### config.mk
export PLATFORM = asap7
export DESIGN_NAME = unidades_segundos_ctrl
export DESIGN_NICKNAME = d
export VERILOG_FILES = /design/src/rtl/rega_pkg.sv /design/src/rtl/divisor_tick.sv /design/src/rtl/unidades_segundos_ctrl.sv
export SDC_FILE = /design/constraint.sdc
export NUM_CORES = 1
export LEC_CHECK = 0
export BUFFER_PORTS_ARGS = -buffer_cell BUFx3_ASAP7_75t_R
export CORE_ASPECT_RATIO = 1.2
export CORE_UTILIZATION = 55
export CORNER = BC
export DETAILED_ROUTE_END_ITERATION = 10
export PLACE_DENSITY = 0.78
export REMOVE_ABC_BUFFERS = 1
export SYNTH_ARGS = -nofsm -noshare
export SYNTH_HDL_FRONTEND = slang
export SYNTH_SLANG_ARGS = --single-unit
### constraint.sdc
# times in ps, capacitances in fF
create_clock -name clock -period 350 [get_ports clock]
set_clock_uncertainty 20 [all_clocks]
set_input_delay 0 -clock clock [delete_from_list [all_inputs] [get_ports clock]]
set_output_delay 0 -clock clock [all_outputs]
set_load 10 [all_outputs]
### src/rtl/rega_pkg.sv
// Shared definitions for the irrigation timer (Rega Automatica) counter stages.
// The state type, the BCD limit and the default clock rate are kept here so
// that the seconds and minutes stages agree on them.
package rega_pkg;

  // Run-control states. The encoding is visible on the estado output.
  typedef enum logic [1:0] {
    PARADO   = 2'd0,
    CONTANDO = 2'd1,
    PAUSADO  = 2'd2,
    FIM      = 2'd3
  } estado_t;

  localparam int BCD_MAX = 9;
  localparam int CLK_HZ  = 50000000;

  // Limit a loaded digit to the stage maximum so a bad BCD code cannot
  // leave the counter outside its range.
  function automatic logic [3:0] bcd_clamp(input logic [3:0] v, input logic [3:0] max);
    return (v > max) ? max : v;
  endfunction

endpackage

### src/rtl/divisor_tick.sv
// Prescaler that turns the system clock into a one-cycle tick every DIV_TICK
// clocks. en advances the count, clr returns it to zero (clr has priority),
// and with en low and clr low the count is held, which implements pause.
// tick is combinational from the held count and is only high while en is high.
// Build option ACELERA_SIM_EN: bypass the division so tick follows en every clock.
module divisor_tick
  import rega_pkg::*;
#(
  parameter int DIV_TICK = CLK_HZ
) (
  input  logic clock,
  input  logic reset_n,
  input  logic en,
  input  logic clr,
  output logic tick
);

`ifdef ACELERA_SIM_EN
  logic unused_ports;

  assign unused_ports = ^{clock, reset_n, clr};
  assign tick = en;
`else
  localparam int W = (DIV_TICK > 1) ? $clog2(DIV_TICK) : 1;
  localparam logic [W-1:0] LAST = W'(DIV_TICK - 1);

  logic [W-1:0] cnt;

  assign tick = en && (cnt == LAST);

  // Count 0..DIV_TICK-1 while enabled, wrap on the tick, hold otherwise.
  always_ff @(posedge clock or negedge reset_n) begin
    if (!reset_n) begin
      cnt <= '0;
    end else if (clr) begin
      cnt <= '0;
    end else if (en) begin
      cnt <= tick ? '0 : cnt + 1'b1;
    end
  end
`endif

endmodule

### src/rtl/unidades_segundos_ctrl.sv
// Units-of-seconds countdown stage of the irrigation timer.
// A prescaler (divisor_tick) produces a 1 s tick while counting; each tick
// decrements the BCD digit, wraps 0 -> UNIDADE_MAX with a one-clock borrow
// pulse to the tens stage, or finishes the irrigation when both digits are 0.
// Build option ACELERA_SIM_EN: tick on every clock in CONTANDO (fast sim/demo).
//
// Control inputs are level/strobe style, sampled on every rising clock edge:
// carregar is a one-cycle load strobe that wins over any coincident tick,
// iniciar and pausar are levels, and pausar wins over a coincident tick.
// Pulso_DS and tick_1s are single-cycle pulses with no acknowledge.
module unidades_segundos_ctrl
  import rega_pkg::*;
#(
  parameter int DIV_TICK    = CLK_HZ,
  parameter int UNIDADE_MAX = BCD_MAX
) (
  input  logic       clock,
  input  logic       reset_n,
  input  logic       carregar,
  input  logic [3:0] valor_carga,
  input  logic       iniciar,
  input  logic       pausar,
  input  logic       dezenas_zero,
  output logic [3:0] QUSegundos,
  output logic       Pulso_DS,
  output logic       tick_1s,
  output logic       fim,
  output logic [1:0] estado
);

  localparam logic [3:0] DIGIT_MAX = 4'(UNIDADE_MAX);

  estado_t    state, state_next;
  logic [3:0] digit, digit_next;
  logic       pulso, pulso_next;
  logic       run_en;
  logic       div_clr;
  logic       tick;

  // Prescaler runs only while counting and not being paused this cycle;
  // it is zeroed on load and whenever the stage is stopped or finished.
  assign run_en  = (state == CONTANDO) && !pausar;
  assign div_clr = carregar || (state == PARADO) || (state == FIM);

  divisor_tick #(
    .DIV_TICK(DIV_TICK)
  ) u_divisor_tick (
    .clock  (clock),
    .reset_n(reset_n),
    .en     (run_en),
    .clr    (div_clr),
    .tick   (tick)
  );

  // Next-state, next-digit and borrow decision for this cycle.
  always_comb begin
    state_next = state;
    digit_next = digit;
    pulso_next = 1'b0;

    case (state)
      PARADO: begin
        if (iniciar) state_next = CONTANDO;
      end
      CONTANDO: begin
        if (pausar) begin
          state_next = PAUSADO;
        end else if (tick && !carregar && (digit == 4'd0) && dezenas_zero) begin
          state_next = FIM;
        end
      end
      PAUSADO: begin
        if (iniciar && !pausar) state_next = CONTANDO;
      end
      FIM: begin
        if (carregar) state_next = PARADO;
      end
      default: state_next = PARADO;
    endcase

    if (carregar) begin
      digit_next = bcd_clamp(valor_carga, DIGIT_MAX);
    end else if (tick) begin
      if (digit != 4'd0) begin
        digit_next = digit - 4'd1;
      end else if (!dezenas_zero) begin
        digit_next = DIGIT_MAX;
        pulso_next = 1'b1;
      end
    end
  end

  // State, digit and borrow registers; reset clears them immediately.
  always_ff @(posedge clock or negedge reset_n) begin
    if (!reset_n) begin
      state <= PARADO;
      digit <= 4'd0;
      pulso <= 1'b0;
    end else begin
      state <= state_next;
      digit <= digit_next;
      pulso <= pulso_next;
    end
  end

  assign QUSegundos = digit;
  assign Pulso_DS   = pulso;
  assign tick_1s    = tick;
  assign fim        = (state == FIM);
  assign estado     = state;

endmodule
# Word-level counts from Yosys, hierarchy flattened
# Index checks and enable logic that the tools add are counted.
# op_classes
n_eq_ne	9
magnitude_cmp	1
reduce_logical	17
div_mod_pow	0
n_mul	0
n_shift	0
bitwise	0
add_sub_neg	2
n_mux	18
# op_table
operator	n
2-to-1 mux 26 bit	3
adder 26 x 1 -> 26 bit (second input constant)	1
== test 26 bit (second input constant)	1
2-to-1 mux 4 bit	5
2-to-1 mux 2 bit	5
case mux 2 bit (4 select lines)	1
logical AND 1 bit	6
!= test 2 bit (second input constant)	3
!= test 3 x 2 -> 1 bit (second input constant)	2
== test 2 bit (second input constant)	2
greater-than comparator 4 bit (second input constant)	1
zero test 4 bit	1
2-to-1 mux 1 bit	4
AND reduction 4 bit	1
nonzero test 2 bit	2
nonzero test 4 bit	1
subtractor 4 x 1 -> 4 bit (second input constant)	1
== test 2 x 1 -> 1 bit (second input constant)	1
zero test 1 bit	2
zero test 2 bit	1
logical OR 1 bit	2
AND reduction 2 bit	1
# totals
wordCells	51
out_inout_bits	9
ramBits	0
romBits	0
memories	0
reg_bits	33
latchBits	0

# Longest topological paths before layout
# Gate-level depths: netlist (run 1).
# logic_depth
depth_word	9
depth_mapped	7

# Cells and area by module
# Synthesis (run 1) repeated with hierarchy kept, for this count alone.
# hier_totals
hier_cells	212
hier_area_um2	29.947
# modules_own_cells
mod	instances	seq_area_each_um2	area_per_inst_um2	cells_per_inst
divisor_tick	1	9.856	22.118	149
unidades_segundos_ctrl	1	2.654	7.829	63

# Worst setup path after synthesis (run 1)
# OpenSTA, ideal clock, no wires.
# synth_timing
path_kind	register -> register
from	register u_divisor_tick.cnt[0]
to	register u_divisor_tick.cnt[24]
path_buffers	1
period_less_slack_ps	265.1
path_stages_with_launch	7
arrival_ps	230.6
setup_ps	14.6
slack_ps	84.9
path_cell_list	DFFASRHQNx1 OR5x1 BUFx6f OR5x1 OR5x1 XOR2x2 AND2x4
# synth_via
elab_chain_cells	5
# synth_lines
item	line	text
from (decl)	divisor_tick.sv:27	logic [W-1:0] cnt;
from (signal assigned)	divisor_tick.sv:38	cnt <= tick ? '0 : cnt + 1'b1;
parallel branches: the longest is 2 deep, another holds adder 26 x 1 -> 26 bit	n/a	
2-to-1 mux 26 bit *	divisor_tick.sv:38	
2-to-1 mux 26 bit *	divisor_tick.sv:37	end else if (en) begin
2-to-1 mux 26 bit *	divisor_tick.sv:35	end else if (clr) begin
# Mark *: on every way between the ends. The select of a mux whose other input is x is not followed.
# A chain may end at the register's enable or synchronous reset.

# Worst setup path in the final report (run 1)
# layout_timing
from	register u_divisor_tick.cnt[0]
to	register digit[1], in the netlist QUSegundos[1]
# layout_via
elab_chain_cells	4
# layout_lines
item	line	text
== test 26 bit	divisor_tick.sv:29	assign tick = en && (cnt == LAST);
logical AND 1 bit	divisor_tick.sv:29	
nonzero test 2 bit (no source line)	n/a	
AND reduction 2 bit (no source line)	n/a	
to (signal assigned)	unidades_segundos_ctrl.sv:101	digit <= digit_next;
to (decl)	unidades_segundos_ctrl.sv:34	logic [3:0] digit, digit_next;
# Every way passes these cells.

==> results of run 1 <==
sequential cells by signal (all words and copies together) (netlist names):
register and count:
u_divisor_tick.cnt 26, estado 2, QUSegundos 4, Pulso_DS 1
timing repair:
| item | CTS | global route |
|---|---|---|
| resized for setup | 0 | 0 |
| hold buffers | 35 | 0 |
| setup endpoints to repair | 0 | 0 |
| endpoints found under the hold margin | 44 | 0 |
critical path, cell delays in order (launching register included):
cell	delay, ps
DFFASRHQNx1	61
OR5x1	59
NOR3x1	16
AND5x1	46
BUFx3	26
AND4x1	26
OA31x2	20
BUFx2	13
cell type report:
| cell class | instances | share of cell area [%] |
|---|---|---|
| multi-input combinational | 149 | 43.1 |
| sequential | 33 | 33.0 |
| timing repair buffer | 55 | 11.3 |
| tap | 60 | 4.61 |
| tie | 33 | 3.80 |
| inverter | 20 | 2.34 |
| clock buffer | 6 | 1.42 |
| clock inverter | 2 | 0.423 |
cell usage after synthesis, drive strengths merged:
cell	count
OA211	6
AOI21	2
AND3	17
AO211	3
OR5	4
OA31	2
OA21	5
AO32	1
OR4	13
TIEHI	1
BUF	11
DFFASRHQN	33
AO31	3
OR2	3
OAI21	9
XNOR2	1
NOR2	7
AND2	11
AND4	6
AO21	9
XOR2	8
OR3	20
NOR3	3
INV	20
AOI211	2
NAND2	11
AND5	3
where the power goes:
| group | internal, mW | switching [mW] | leakage [nW] | total (mW) |
|---|---|---|---|---|
| Sequential | 0.0949 | 0.0156 | 3.38 | 0.111 |
| Combinational | 0.0545 | 0.0977 | 13.6 | 0.152 |
| Clock | 0.0354 | 0.0518 | 0.484 | 0.0873 |
cell families (layout without fill, tap and decap cells):
group | Yosys count | count (layout) | synth area share, %
AO/OA/AOI/OAI | 42 | 42 | 18.1
AND/OR/NAND/NOR | 98 | 98 | 30.3
XOR/XNOR | 9 | 9 | 4.69
buffers and inverters | 31 | 83 | 6.11
flip-flops | 33 | 33 | 40.6
other | 1 | 33 | 0.142
worst max path at each step:
| stage | from | cells after the start | to | slack [ps] |
|---|---|---|---|---|
| after CTS | u_divisor_tick.cnt[0] | 7 | QUSegundos[1] | 52 |
| after detailed placement | u_divisor_tick.cnt[0] | 5 | u_divisor_tick.cnt[18] | 63 |
| after global placement | u_divisor_tick.cnt[0] | 5 | u_divisor_tick.cnt[18] | 66 |
| after global routing | u_divisor_tick.cnt[0] | 7 | QUSegundos[1] | 41 |
| final | u_divisor_tick.cnt[0] | 7 | QUSegundos[1] | 48 |
| after floorplan | u_divisor_tick.cnt[0] | 5 | u_divisor_tick.cnt[17] | 24 |
through the flow:
step                      total power [mW]  setup WS, ps  std cells
after detailed placement             0.249          63.3        315
after global routing                 0.361          41.5        358
final                                0.350          47.9        358
after floorplan                      0.219          24.2        235
after global placement               0.249          66.1        315
after CTS                            0.348          51.8        358
per-layer routing:
layer	vias up	global-route usage, %
M2	1312	18.1
M1	901	-
M3	149	19.1
M6	0	0
M4	17	2.40
M7	-	0
M5	0	2.93
==> results by group, run 1 <==
Status
  • Status: completed

Setup path
  • R2r endpoint: QUSegundos[1]
  • FF-to-FF path depth: 7
  • Critical path type: register to register
  • Worst flop-to-flop path startpoint: u_divisor_tick.cnt[0]
  • Kind of start point of the critical path: register
  • Crit path capture type: register
  • Critical Path RT: 356 ps
  • Crit path DAT: 308 ps
  • Crit-path max FO: 11
  • R2R Setup Slk: 48 ps

Clocking
  • Worst-Skew Late Latency: 39 ps
  • Clock-pin transition on the worst setup and hold timing paths: 24 ps
  • CTS tree: done
  • Maximum clock path buffer count: 2
  • Htree depth: 2
  • TritonCTS Buffers: 5
  • CTS root buffer: BUFx2
  • # clock sinks: 33
  • Post-CTS Repair Setup Buffers: 0

Route
  • Drt first pass iters: 4
  • Starting DRC count in detailed routing: 27
  • Wl on M2: 209 um
  • Vias per inst: 6.65
  • Via count: 2379
  • Post-route ant nets: 0
  • Remaining DRCs: 0
  • M4 WL: 52 um
  • M3 WL post-DR: 319 um
  • DR top layer: M5
  • Drt wl/cell: 1.67 um
  • Final Routed Wirelength: 597 um

Synth
  • Mean post-synth cell area: 0.144 um2
  • Yosys warns: 1
  • Synth area leader: DFFASRHQNx1
  • Mapped Area: 30.8 um2
  • Yosys top cell area share: 40.6%
  • Cells taking the most area after synthesis: DFFASRHQNx1 41%, OR3x1 5.7%, AND3x1 4.8%
  • #FFs+latches synth: 33
  • Sequential share of the synthesized area: 40.6%
  • Yosys cell types: 32
  • Cell count after synthesis: 214

Pwr
  • Pleak: 17.4 nW
  • Max VDD drop: 2.17 mV
  • Pwr Density: 9220 mW/mm2

STA
  • Setup-failing EPs final: 0
  • Final Slew Violations: 0
  • Least-Margin Pin Slew: 108 ps
  • Crit path time final: 302 ps
  • FMAX: 3.31 GHz
  • Final Hold Viols: 0
  • Final hold slack: 0.812 ps
  • Slew HR: 66.1%
  • RSZ-0062 raised after global routing: no
  • Final period util: 86.3%
  • Fin Setup TNS: 0 ps

Die
  • CORE AREA: 55.1 um2
  • Die Span Y: 10.2 um
  • Boundary pin count: 19
  • FP Rows: 30
  • Die area: 90.0 um2
  • Die X: 8.83 um
  • Starting Density: 55.9%

Global route
  • GRT overflow: 0
  • Largest net degree at the start of global routing: 34
  • GRT Resource Usage Total: 8.77%
  • First-pass GRT wire length: 996 um
  • Vias in the first global route: 2229

Final layout
  • # nets final: 307
  • Post-route cell area: 38.0 um2
  • Share of layout cells above drive strength 1: 35.6%
  • Number of fill cells: 270
  • Multi-input logic area: 16.4 um2
  • Leading cell type in the layout, fill and taps excluded: BUFx2
  • Register area: 12.5 um2
  • Post-layout util: 68.9%
  • Synth-to-layout area growth: 23.2%
  • Ant. Diodes: 0
  • Leading cell types in the layout, fill and taps excluded: 40 x BUFx2, 33 x DFFASRHQNx1, 33 x TIEHIx1, 20 x OR3x1, 20 x BUFx3

Place
  • Gpl congestion: 0.522
  • Placed Area: 34.7 um2
  • Hpwl dp: 388 um
  • PortBufs: 18

Worst hold path
  • HP Class: primary input to asynchronous set/reset pin

Flow run
  • MaxCap Viol Count: 0
Note: power is estimated with default switching activity, not from simulation.
==> run 2: changes to the inputs <==
--- a/config.mk
+++ b/config.mk
@@ -6,11 +6,13 @@
 export NUM_CORES = 1
 export LEC_CHECK = 0
 export BUFFER_PORTS_ARGS = -buffer_cell BUFx3_ASAP7_75t_R
+export CELL_PAD_IN_SITES_DETAIL_PLACEMENT = 1
+export CELL_PAD_IN_SITES_GLOBAL_PLACEMENT = 1
 export CORE_ASPECT_RATIO = 1.2
-export CORE_UTILIZATION = 55
+export CORE_UTILIZATION = 49
 export CORNER = BC
 export DETAILED_ROUTE_END_ITERATION = 10
-export PLACE_DENSITY = 0.78
+export PLACE_DENSITY = 0.84
 export REMOVE_ABC_BUFFERS = 1
 export SYNTH_ARGS = -nofsm -noshare
 export SYNTH_HDL_FRONTEND = slang
==> run 2 against run 1 <==
  * The flow now finishes with violations (hold timing)
  * Non-clock buffer count stayed put
  * First-iteration DRC count up 52%
  * Global-route usage up 1.3 points
  * Sequential cell count unchanged
  * Wire length is 30% higher
  * Critical path depth up 1
  * Cell count increased by 0.56%
  * Power is 2.9% higher
==> results by group, run 2 (synthesis results as in run 1) <==
STA
  • FMAX: 3.22 GHz (-2.8%)
  • Fin Setup TNS: 0 ps (unchanged)
  • Final period util: 88.8% (+2.5 points)
  • Slew HR: 64.2% (-1.9 points)
  • Final Hold Viols: 7 (+7)
  • Least-Margin Pin Slew: 115 ps (+6.10 ps)
  • Crit path time final: 311 ps (+8.76 ps)
  • RSZ-0062 raised after global routing: no
  • Worst Setup Slack, final: 39.2 ps (-8.76 ps)
  • Setup-failing EPs final: 0 (unchanged)
  • Final hold slack: -1.85 ps (-2.66 ps)
  • Final Slew Violations: 0 (unchanged)

Route
  • Final Routed Wirelength: 776 um (+30%)
  • M3 WL post-DR: 438 um (+37%)
  • Remaining DRCs: 0 (unchanged)
  • Drt first pass iters: 3 (-1)
  • DR top layer: M5
  • M4 WL: 59 um (+13%)
  • Post-route ant nets: 0 (unchanged)
  • Starting DRC count in detailed routing: 41 (+52%)
  • Drt wl/cell: 2.16 um (+29%)
  • Wl on M2: 264 um (+26%)
  • Vias per inst: 6.88 (+3.5%)
  • Via count: 2476 (+4.1%)

Die
  • Starting Density: 51.2% (-4.6 points)
  • Boundary pin count: 19 (unchanged)
  • Die X: 9.24 um (+4.6%)
  • Die area: 98.7 um2 (+9.6%)
  • FP Rows: 31 (+3.3%)
  • Die Span Y: 10.7 um (+4.8%)
  • CORE AREA: 60.1 um2 (+9.1%)

Pwr
  • Total Power: 0.360 mW (+2.9%)
  • Pleak: 17.4 nW (unchanged)
  • Pint: 0.185 mW (+0.14%)
  • Reg power frac: 31.1% (-0.5 points)
  • Clock Power Share: 24.7% (-0.2 points)
  • Comb power frac: 44.2% (+0.7 points)
  • Switching power share of the total: 48.6% (+1.4 points)
  • Pwr Density: 9480 mW/mm2 (+2.7%)
  • Max VDD drop: 2.38 mV (+9.6%)
  • Switching power: 0.175 mW (+6.0%)

Setup path
  • Kind of start point of the critical path: register
  • Crit path DAT: 316 ps (+8 ps)
  • R2R Setup Slk: 39 ps (-9 ps)
  • R2r endpoint: QUSegundos[3]
  • Crit-path max FO: 11 (unchanged)
  • Crit path capture type: register
  • Critical path type: register to register
  • Worst flop-to-flop path startpoint: u_divisor_tick.cnt[0]
  • Critical Path RT: 356 ps (about the same)
  • FF-to-FF path depth: 8 (+1)

Status
  • Status: finished, violations left
  • Violated checks: hold timing

Clocking
  • Maximum clock path buffer count: 2 (unchanged)
  • Worst-Skew Late Latency: 39 ps (about the same)
  • TritonCTS Buffers: 5 (unchanged)
  • CTS root buffer: BUFx2
  • CTS tree: done
  • # clock sinks: 33 (unchanged)
  • Clock-pin transition on the worst setup and hold timing paths: 26 ps (+2 ps)
  • Htree depth: 2 (unchanged)

Global route
  • First-pass GRT wire length: 1260 um (+26%)
  • GRT Resource Usage Total: 10.1% (+1.3 points)
  • Largest net degree at the start of global routing: 34 (unchanged)
  • Vias in the first global route: 2379 (+6.7%)
  • GRT overflow: 0 (unchanged)

Place
  • Worst slack, placed: 70.5 ps (+7.17 ps)
  • Gpl congestion: 0.530 (+1.5%)
  • PortBufs: 18 (unchanged)
  • Placed Area: 34.8 um2 (+0.17%)
  • Hpwl dp: 444 um (+14%)

Final layout
  • Number of fill cells: 450 (+67%)
  • Post-route cell area: 38.0 um2 (+0.15%)
  • Share of layout cells above drive strength 1: 35.6% (unchanged)
  • Max reg flops: 26 (unchanged)
  • Ant. Diodes: 0 (unchanged)
  • Largest reg by FF count: u_divisor_tick.cnt
  • Leading cell type in the layout, fill and taps excluded: BUFx2
  • Leading cell types in the layout, fill and taps excluded: 40 x BUFx2, 33 x DFFASRHQNx1, 33 x TIEHIx1, 20 x OR3x1, 20 x BUFx3
  • # nets final: 307 (unchanged)
  • Register area: 12.5 um2 (unchanged)
  • Synth-to-layout area growth: 23.4%
  • Multi-input logic area: 16.4 um2 (unchanged)

Flow run
  • MaxCap Viol Count: 0 (unchanged)

Worst hold path
  • HP Class: primary input to asynchronous set/reset pin
[run 2: cell counts in the layout (fill, tap and decap cells not counted)]
No cell type changed its count.
[run 2: layer usage]
layer / vias to the layer above / GRT usage [%]
M1: 901 / -
M2: 1392 / 20.4
M3: 167 / 23.8
M4: 16 / 2.13
M5: 0 / 1.93
M6: 0 / 0
M7: - / 0
[run 2: worst max path at each step]
| stage | from | end | cells past startpoint |
|---|---|---|---|
| floorplan | u_divisor_tick.cnt[0] | u_divisor_tick.cnt[17] | 5 |
| global placement | u_divisor_tick.cnt[0] | u_divisor_tick.cnt[24] | 5 |
| detailed placement | u_divisor_tick.cnt[0] | u_divisor_tick.cnt[24] | 5 |
| CTS | u_divisor_tick.cnt[0] | QUSegundos[3] | 8 |
| global route | u_divisor_tick.cnt[0] | QUSegundos[3] | 8 |
| finish | u_divisor_tick.cnt[0] | QUSegundos[3] | 8 |
[run 2: power groups by stage]
stage / logic, mW / registers, mW / clock network, mW
after floorplan: 0.107 / 0.111 / 0
after global placement: 0.137 / 0.113 / 0
after detailed placement: 0.138 / 0.114 / 0
after CTS: 0.152 / 0.111 / 0.0892
after global routing: 0.164 / 0.112 / 0.0937
final: 0.159 / 0.112 / 0.0891
[run 2: metrics by stage]
stage               instances  util [%]
finish                    360      63.2
global route              360      63.2
CTS                       360      63.2
detailed placement        317      57.8
global placement          317      57.8
floorplan                 235         -
[run 2: what timing repair did]
item,in CTS,in global routing
hold buffers,35,0
endpoints found under the hold margin,44,0
setup buffers,0,0
resized for setup,0,0
[run 2: cell type report]
type	instances	area share, %
Multi-Input combinational cell	149	43.0
Clock inverter	2	0.422
Tap cell	62	4.76
Inverter	20	2.34
Clock buffer	6	1.42
Tie cell	33	3.80
Sequential cell	33	32.9
Timing Repair Buffer	55	11.3
[run 2: critical path, stage by stage, from the launching register on]
cell	delay, ps
DFFASRHQNx1	63
OR5x1	60
NOR3x1	16
AND5x1	37
BUFx3	25
AND4x1	26
OA31x2	20
BUFx2	13
BUFx2	12
==> run 3: changes to the inputs <==
--- a/config.mk
+++ b/config.mk
@@ -6,14 +6,14 @@
 export NUM_CORES = 1
 export LEC_CHECK = 0
 export BUFFER_PORTS_ARGS = -buffer_cell BUFx3_ASAP7_75t_R
-export CELL_PAD_IN_SITES_DETAIL_PLACEMENT = 1
-export CELL_PAD_IN_SITES_GLOBAL_PLACEMENT = 1
 export CORE_ASPECT_RATIO = 1.2
-export CORE_UTILIZATION = 49
+export CORE_UTILIZATION = 55
 export CORNER = BC
 export DETAILED_ROUTE_END_ITERATION = 10
-export PLACE_DENSITY = 0.84
+export GPL_TIMING_DRIVEN = 0
+export PLACE_DENSITY = 0.78
 export REMOVE_ABC_BUFFERS = 1
+export SLEW_MARGIN = 20
 export SYNTH_ARGS = -nofsm -noshare
 export SYNTH_HDL_FRONTEND = slang
 export SYNTH_SLANG_ARGS = --single-unit
==> run 3 against run 2 <==
  * The flow now finishes without violations
  * Setup slack worse by 17 ps
  * Clock-buffer cell count up 2
  * Critical path depth down 3
  * Sequential cell count unchanged
  * Global-route usage down 1.4 points
  * Largest cell class unchanged
==> results by group, run 3 (synthesis results as in run 1) <==
Clocking
  • CTS tree: done
  • Maximum clock path buffer count: 2 (unchanged)
  • Worst-Skew Late Latency: 38 ps (about the same)
  • Clock-pin transition on the worst setup and hold timing paths: 24 ps (-3 ps)
  • Post_cts resized: 0 (unchanged)
  • # clock sinks: 33 (unchanged)
  • Htree depth: 2 (unchanged)
  • TritonCTS Buffers: 5 (unchanged)
  • CTS root buffer: BUFx2

Die
  • Starting Density: 55.9% (+4.6 points)
  • Boundary pin count: 19 (unchanged)
  • Die area: 90.0 um2 (-8.8%)
  • Die Span Y: 10.2 um (-4.6%)
  • Die X: 8.83 um (-4.4%)
  • CORE AREA: 55.1 um2 (-8.3%)
  • FP Rows: 30 (-3.2%)

Place
  • Hpwl dp: 397 um (-11%)
  • Placed Area: 34.5 um2 (-0.67%)
  • Inst Count DP: 313 (-1.3%)
  • Worst slack, placed: 28.3 ps (-42.2 ps)
  • PortBufs: 18 (unchanged)
  • Gpl congestion: 0.548 (+3.5%)

Route
  • Via count: 2404 (-2.9%)
  • M3 WL post-DR: 332 um (-24%)
  • Post-route ant nets: 0 (unchanged)
  • Wl on M2: 203 um (-23%)
  • Starting DRC count in detailed routing: 26 (-37%)
  • Drt first pass iters: 3 (unchanged)
  • Remaining DRCs: 0 (unchanged)
  • Vias per inst: 6.73 (-2.1%)
  • Final Routed Wirelength: 606 um (-22%)
  • Drt wl/cell: 1.70 um (-21%)
  • M4 WL: 51 um (-14%)

Setup path
  • Worst setup path endpoint: u_divisor_tick.cnt[17]
  • Worst flop-to-flop path startpoint: u_divisor_tick.cnt[0]
  • Kind of start point of the critical path: register
  • Critical Path RT: 365 ps (+9 ps)
  • Worst Setup SP: u_divisor_tick.cnt[0]
  • Crit-path max FO: 14 (+3)
  • Crit path DAT: 343 ps (+26 ps)
  • R2R Setup Slk: 22 ps (-17 ps)
  • R2r endpoint: u_divisor_tick.cnt[17]
  • Critical path type: register to register
  • Crit path capture type: register
  • FF-to-FF path depth: 5 (-3)

Final layout
  • Max reg flops: 26 (unchanged)
  • Post-layout util: 69.0% (+5.8 points)
  • Ant. Diodes: 0 (unchanged)
  • Post-route cell area: 38.1 um2 (+0.11%)
  • # nets final: 306 (-0.33%)
  • Largest reg by FF count: u_divisor_tick.cnt
  • Share of layout cells above drive strength 1: 35.4% (-0.22 points)
  • Leading cell type in the layout, fill and taps excluded: BUFx2
  • Synth-to-layout area growth: 23.6%
  • Leading cell types in the layout, fill and taps excluded: 42 x BUFx2, 33 x DFFASRHQNx1, 33 x TIEHIx1, 20 x OR3x1, 19 x INVx1
  • Final cell count without fillers: 357 (-0.83%)
  • Number of fill cells: 283 (-37%)

STA
  • Slew HR: 67.1% (+2.9 points)
  • Crit path time final: 328 ps (+17.2 ps)
  • Least-Margin Pin Slew: 105 ps (-9.31 ps)
  • Worst Setup Slack, final: 22.0 ps (-17.2 ps)
  • Fin Setup TNS: 0 ps (unchanged)
  • Final Slew Violations: 0 (unchanged)
  • RSZ-0062 raised after global routing: no
  • Setup-failing EPs final: 0 (unchanged)
  • Final period util: 93.7% (+4.9 points)
  • FMAX: 3.05 GHz (-5.3%)
  • Final hold slack: 2.14 ps (+3.99 ps)
  • Final Hold Viols: 0 (-7)

Pwr
  • Pleak: 17.5 nW (+0.13%)
  • Max VDD drop: 2.41 mV (+1.2%)
  • Total Power: 0.371 mW (+3.1%)
  • Pwr Density: 9760 mW/mm2 (+3.0%)

Worst hold path
  • HP Class: primary input to asynchronous set/reset pin

Global route
  • First-pass GRT wire length: 996 um (-21%)
  • GRT overflow: 0 (unchanged)
  • Largest net degree at the start of global routing: 34 (unchanged)
  • Vias in the first global route: 2215 (-6.9%)
  • GRT Resource Usage Total: 8.72% (-1.4 points)

Status
  • Status: completed

Flow run
  • MaxCap Viol Count: 0 (unchanged)
==> run 3: cell count changes in the layout (fill, tap and decap cells not counted), sizes merged <==
cell | before | now
BUF | 61 | 62
INV | 22 | 20
==> run 3: power by group <==
part | total, mW | switching [mW] | internal (mW) | leakage [nW]
combinational | 0.151 | 0.0969 | 0.0545 | 13.4
sequential | 0.110 | 0.0153 | 0.0949 | 3.38
clock | 0.110 | 0.0486 | 0.0612 | 0.718
total | 0.371 | 0.161 | 0.211 | 17.5
==> run 3: cell type report <==
cell class                 count  area (um2)  share of cell area [%]
timing repair buffer          54        4.20                    11.0
inverter                      20       0.889                    2.34
clock buffer                   8       0.904                    2.38
tap                           60        1.75                    4.60
sequential                    33        12.5                    32.9
multi-input combinational    149        16.4                    43.0
tie                           33        1.44                    3.79
==> run 3: worst min-delay path by stage <==
| stage | startpoint | to |
|---|---|---|
| 4_1_cts | reset_n | u_divisor_tick.cnt[23] |
| 3_3_place_gp | reset_n | u_divisor_tick.cnt[23] |
| 2_1_floorplan | reset_n | Pulso_DS |
| 5_1_grt | valor_carga[1] | QUSegundos[1] |
| 6_report | reset_n | u_divisor_tick.cnt[25] |
| 3_5_place_dp | reset_n | u_divisor_tick.cnt[23] |
==> run 3: per-layer routing <==
metal / global-route usage [%] / vias to the layer above / share of wire, %
M1: - / 899 / -
M2: 17.5 / 1351 / 33
M3: 19.5 / 132 / 55
M4: 2.36 / 22 / 8.4
M5: 2.93 / 0 / 3.0
M6: 0 / 0 / 0
M7: 0 / - / 0
==> run 3: worst max-delay path, cell delays in order, from the launching register on <==
cell and delay (ps):
DFFASRHQNx1 61, OR5x1 60, NOR3x1 16, AND5x1 63, NOR2x1 50, OA211x2 46
==> run 3: what timing repair did <==
item	CTS	global route
hold buffers	36	0
setup buffers	0	0
endpoints found under the hold margin	43	0
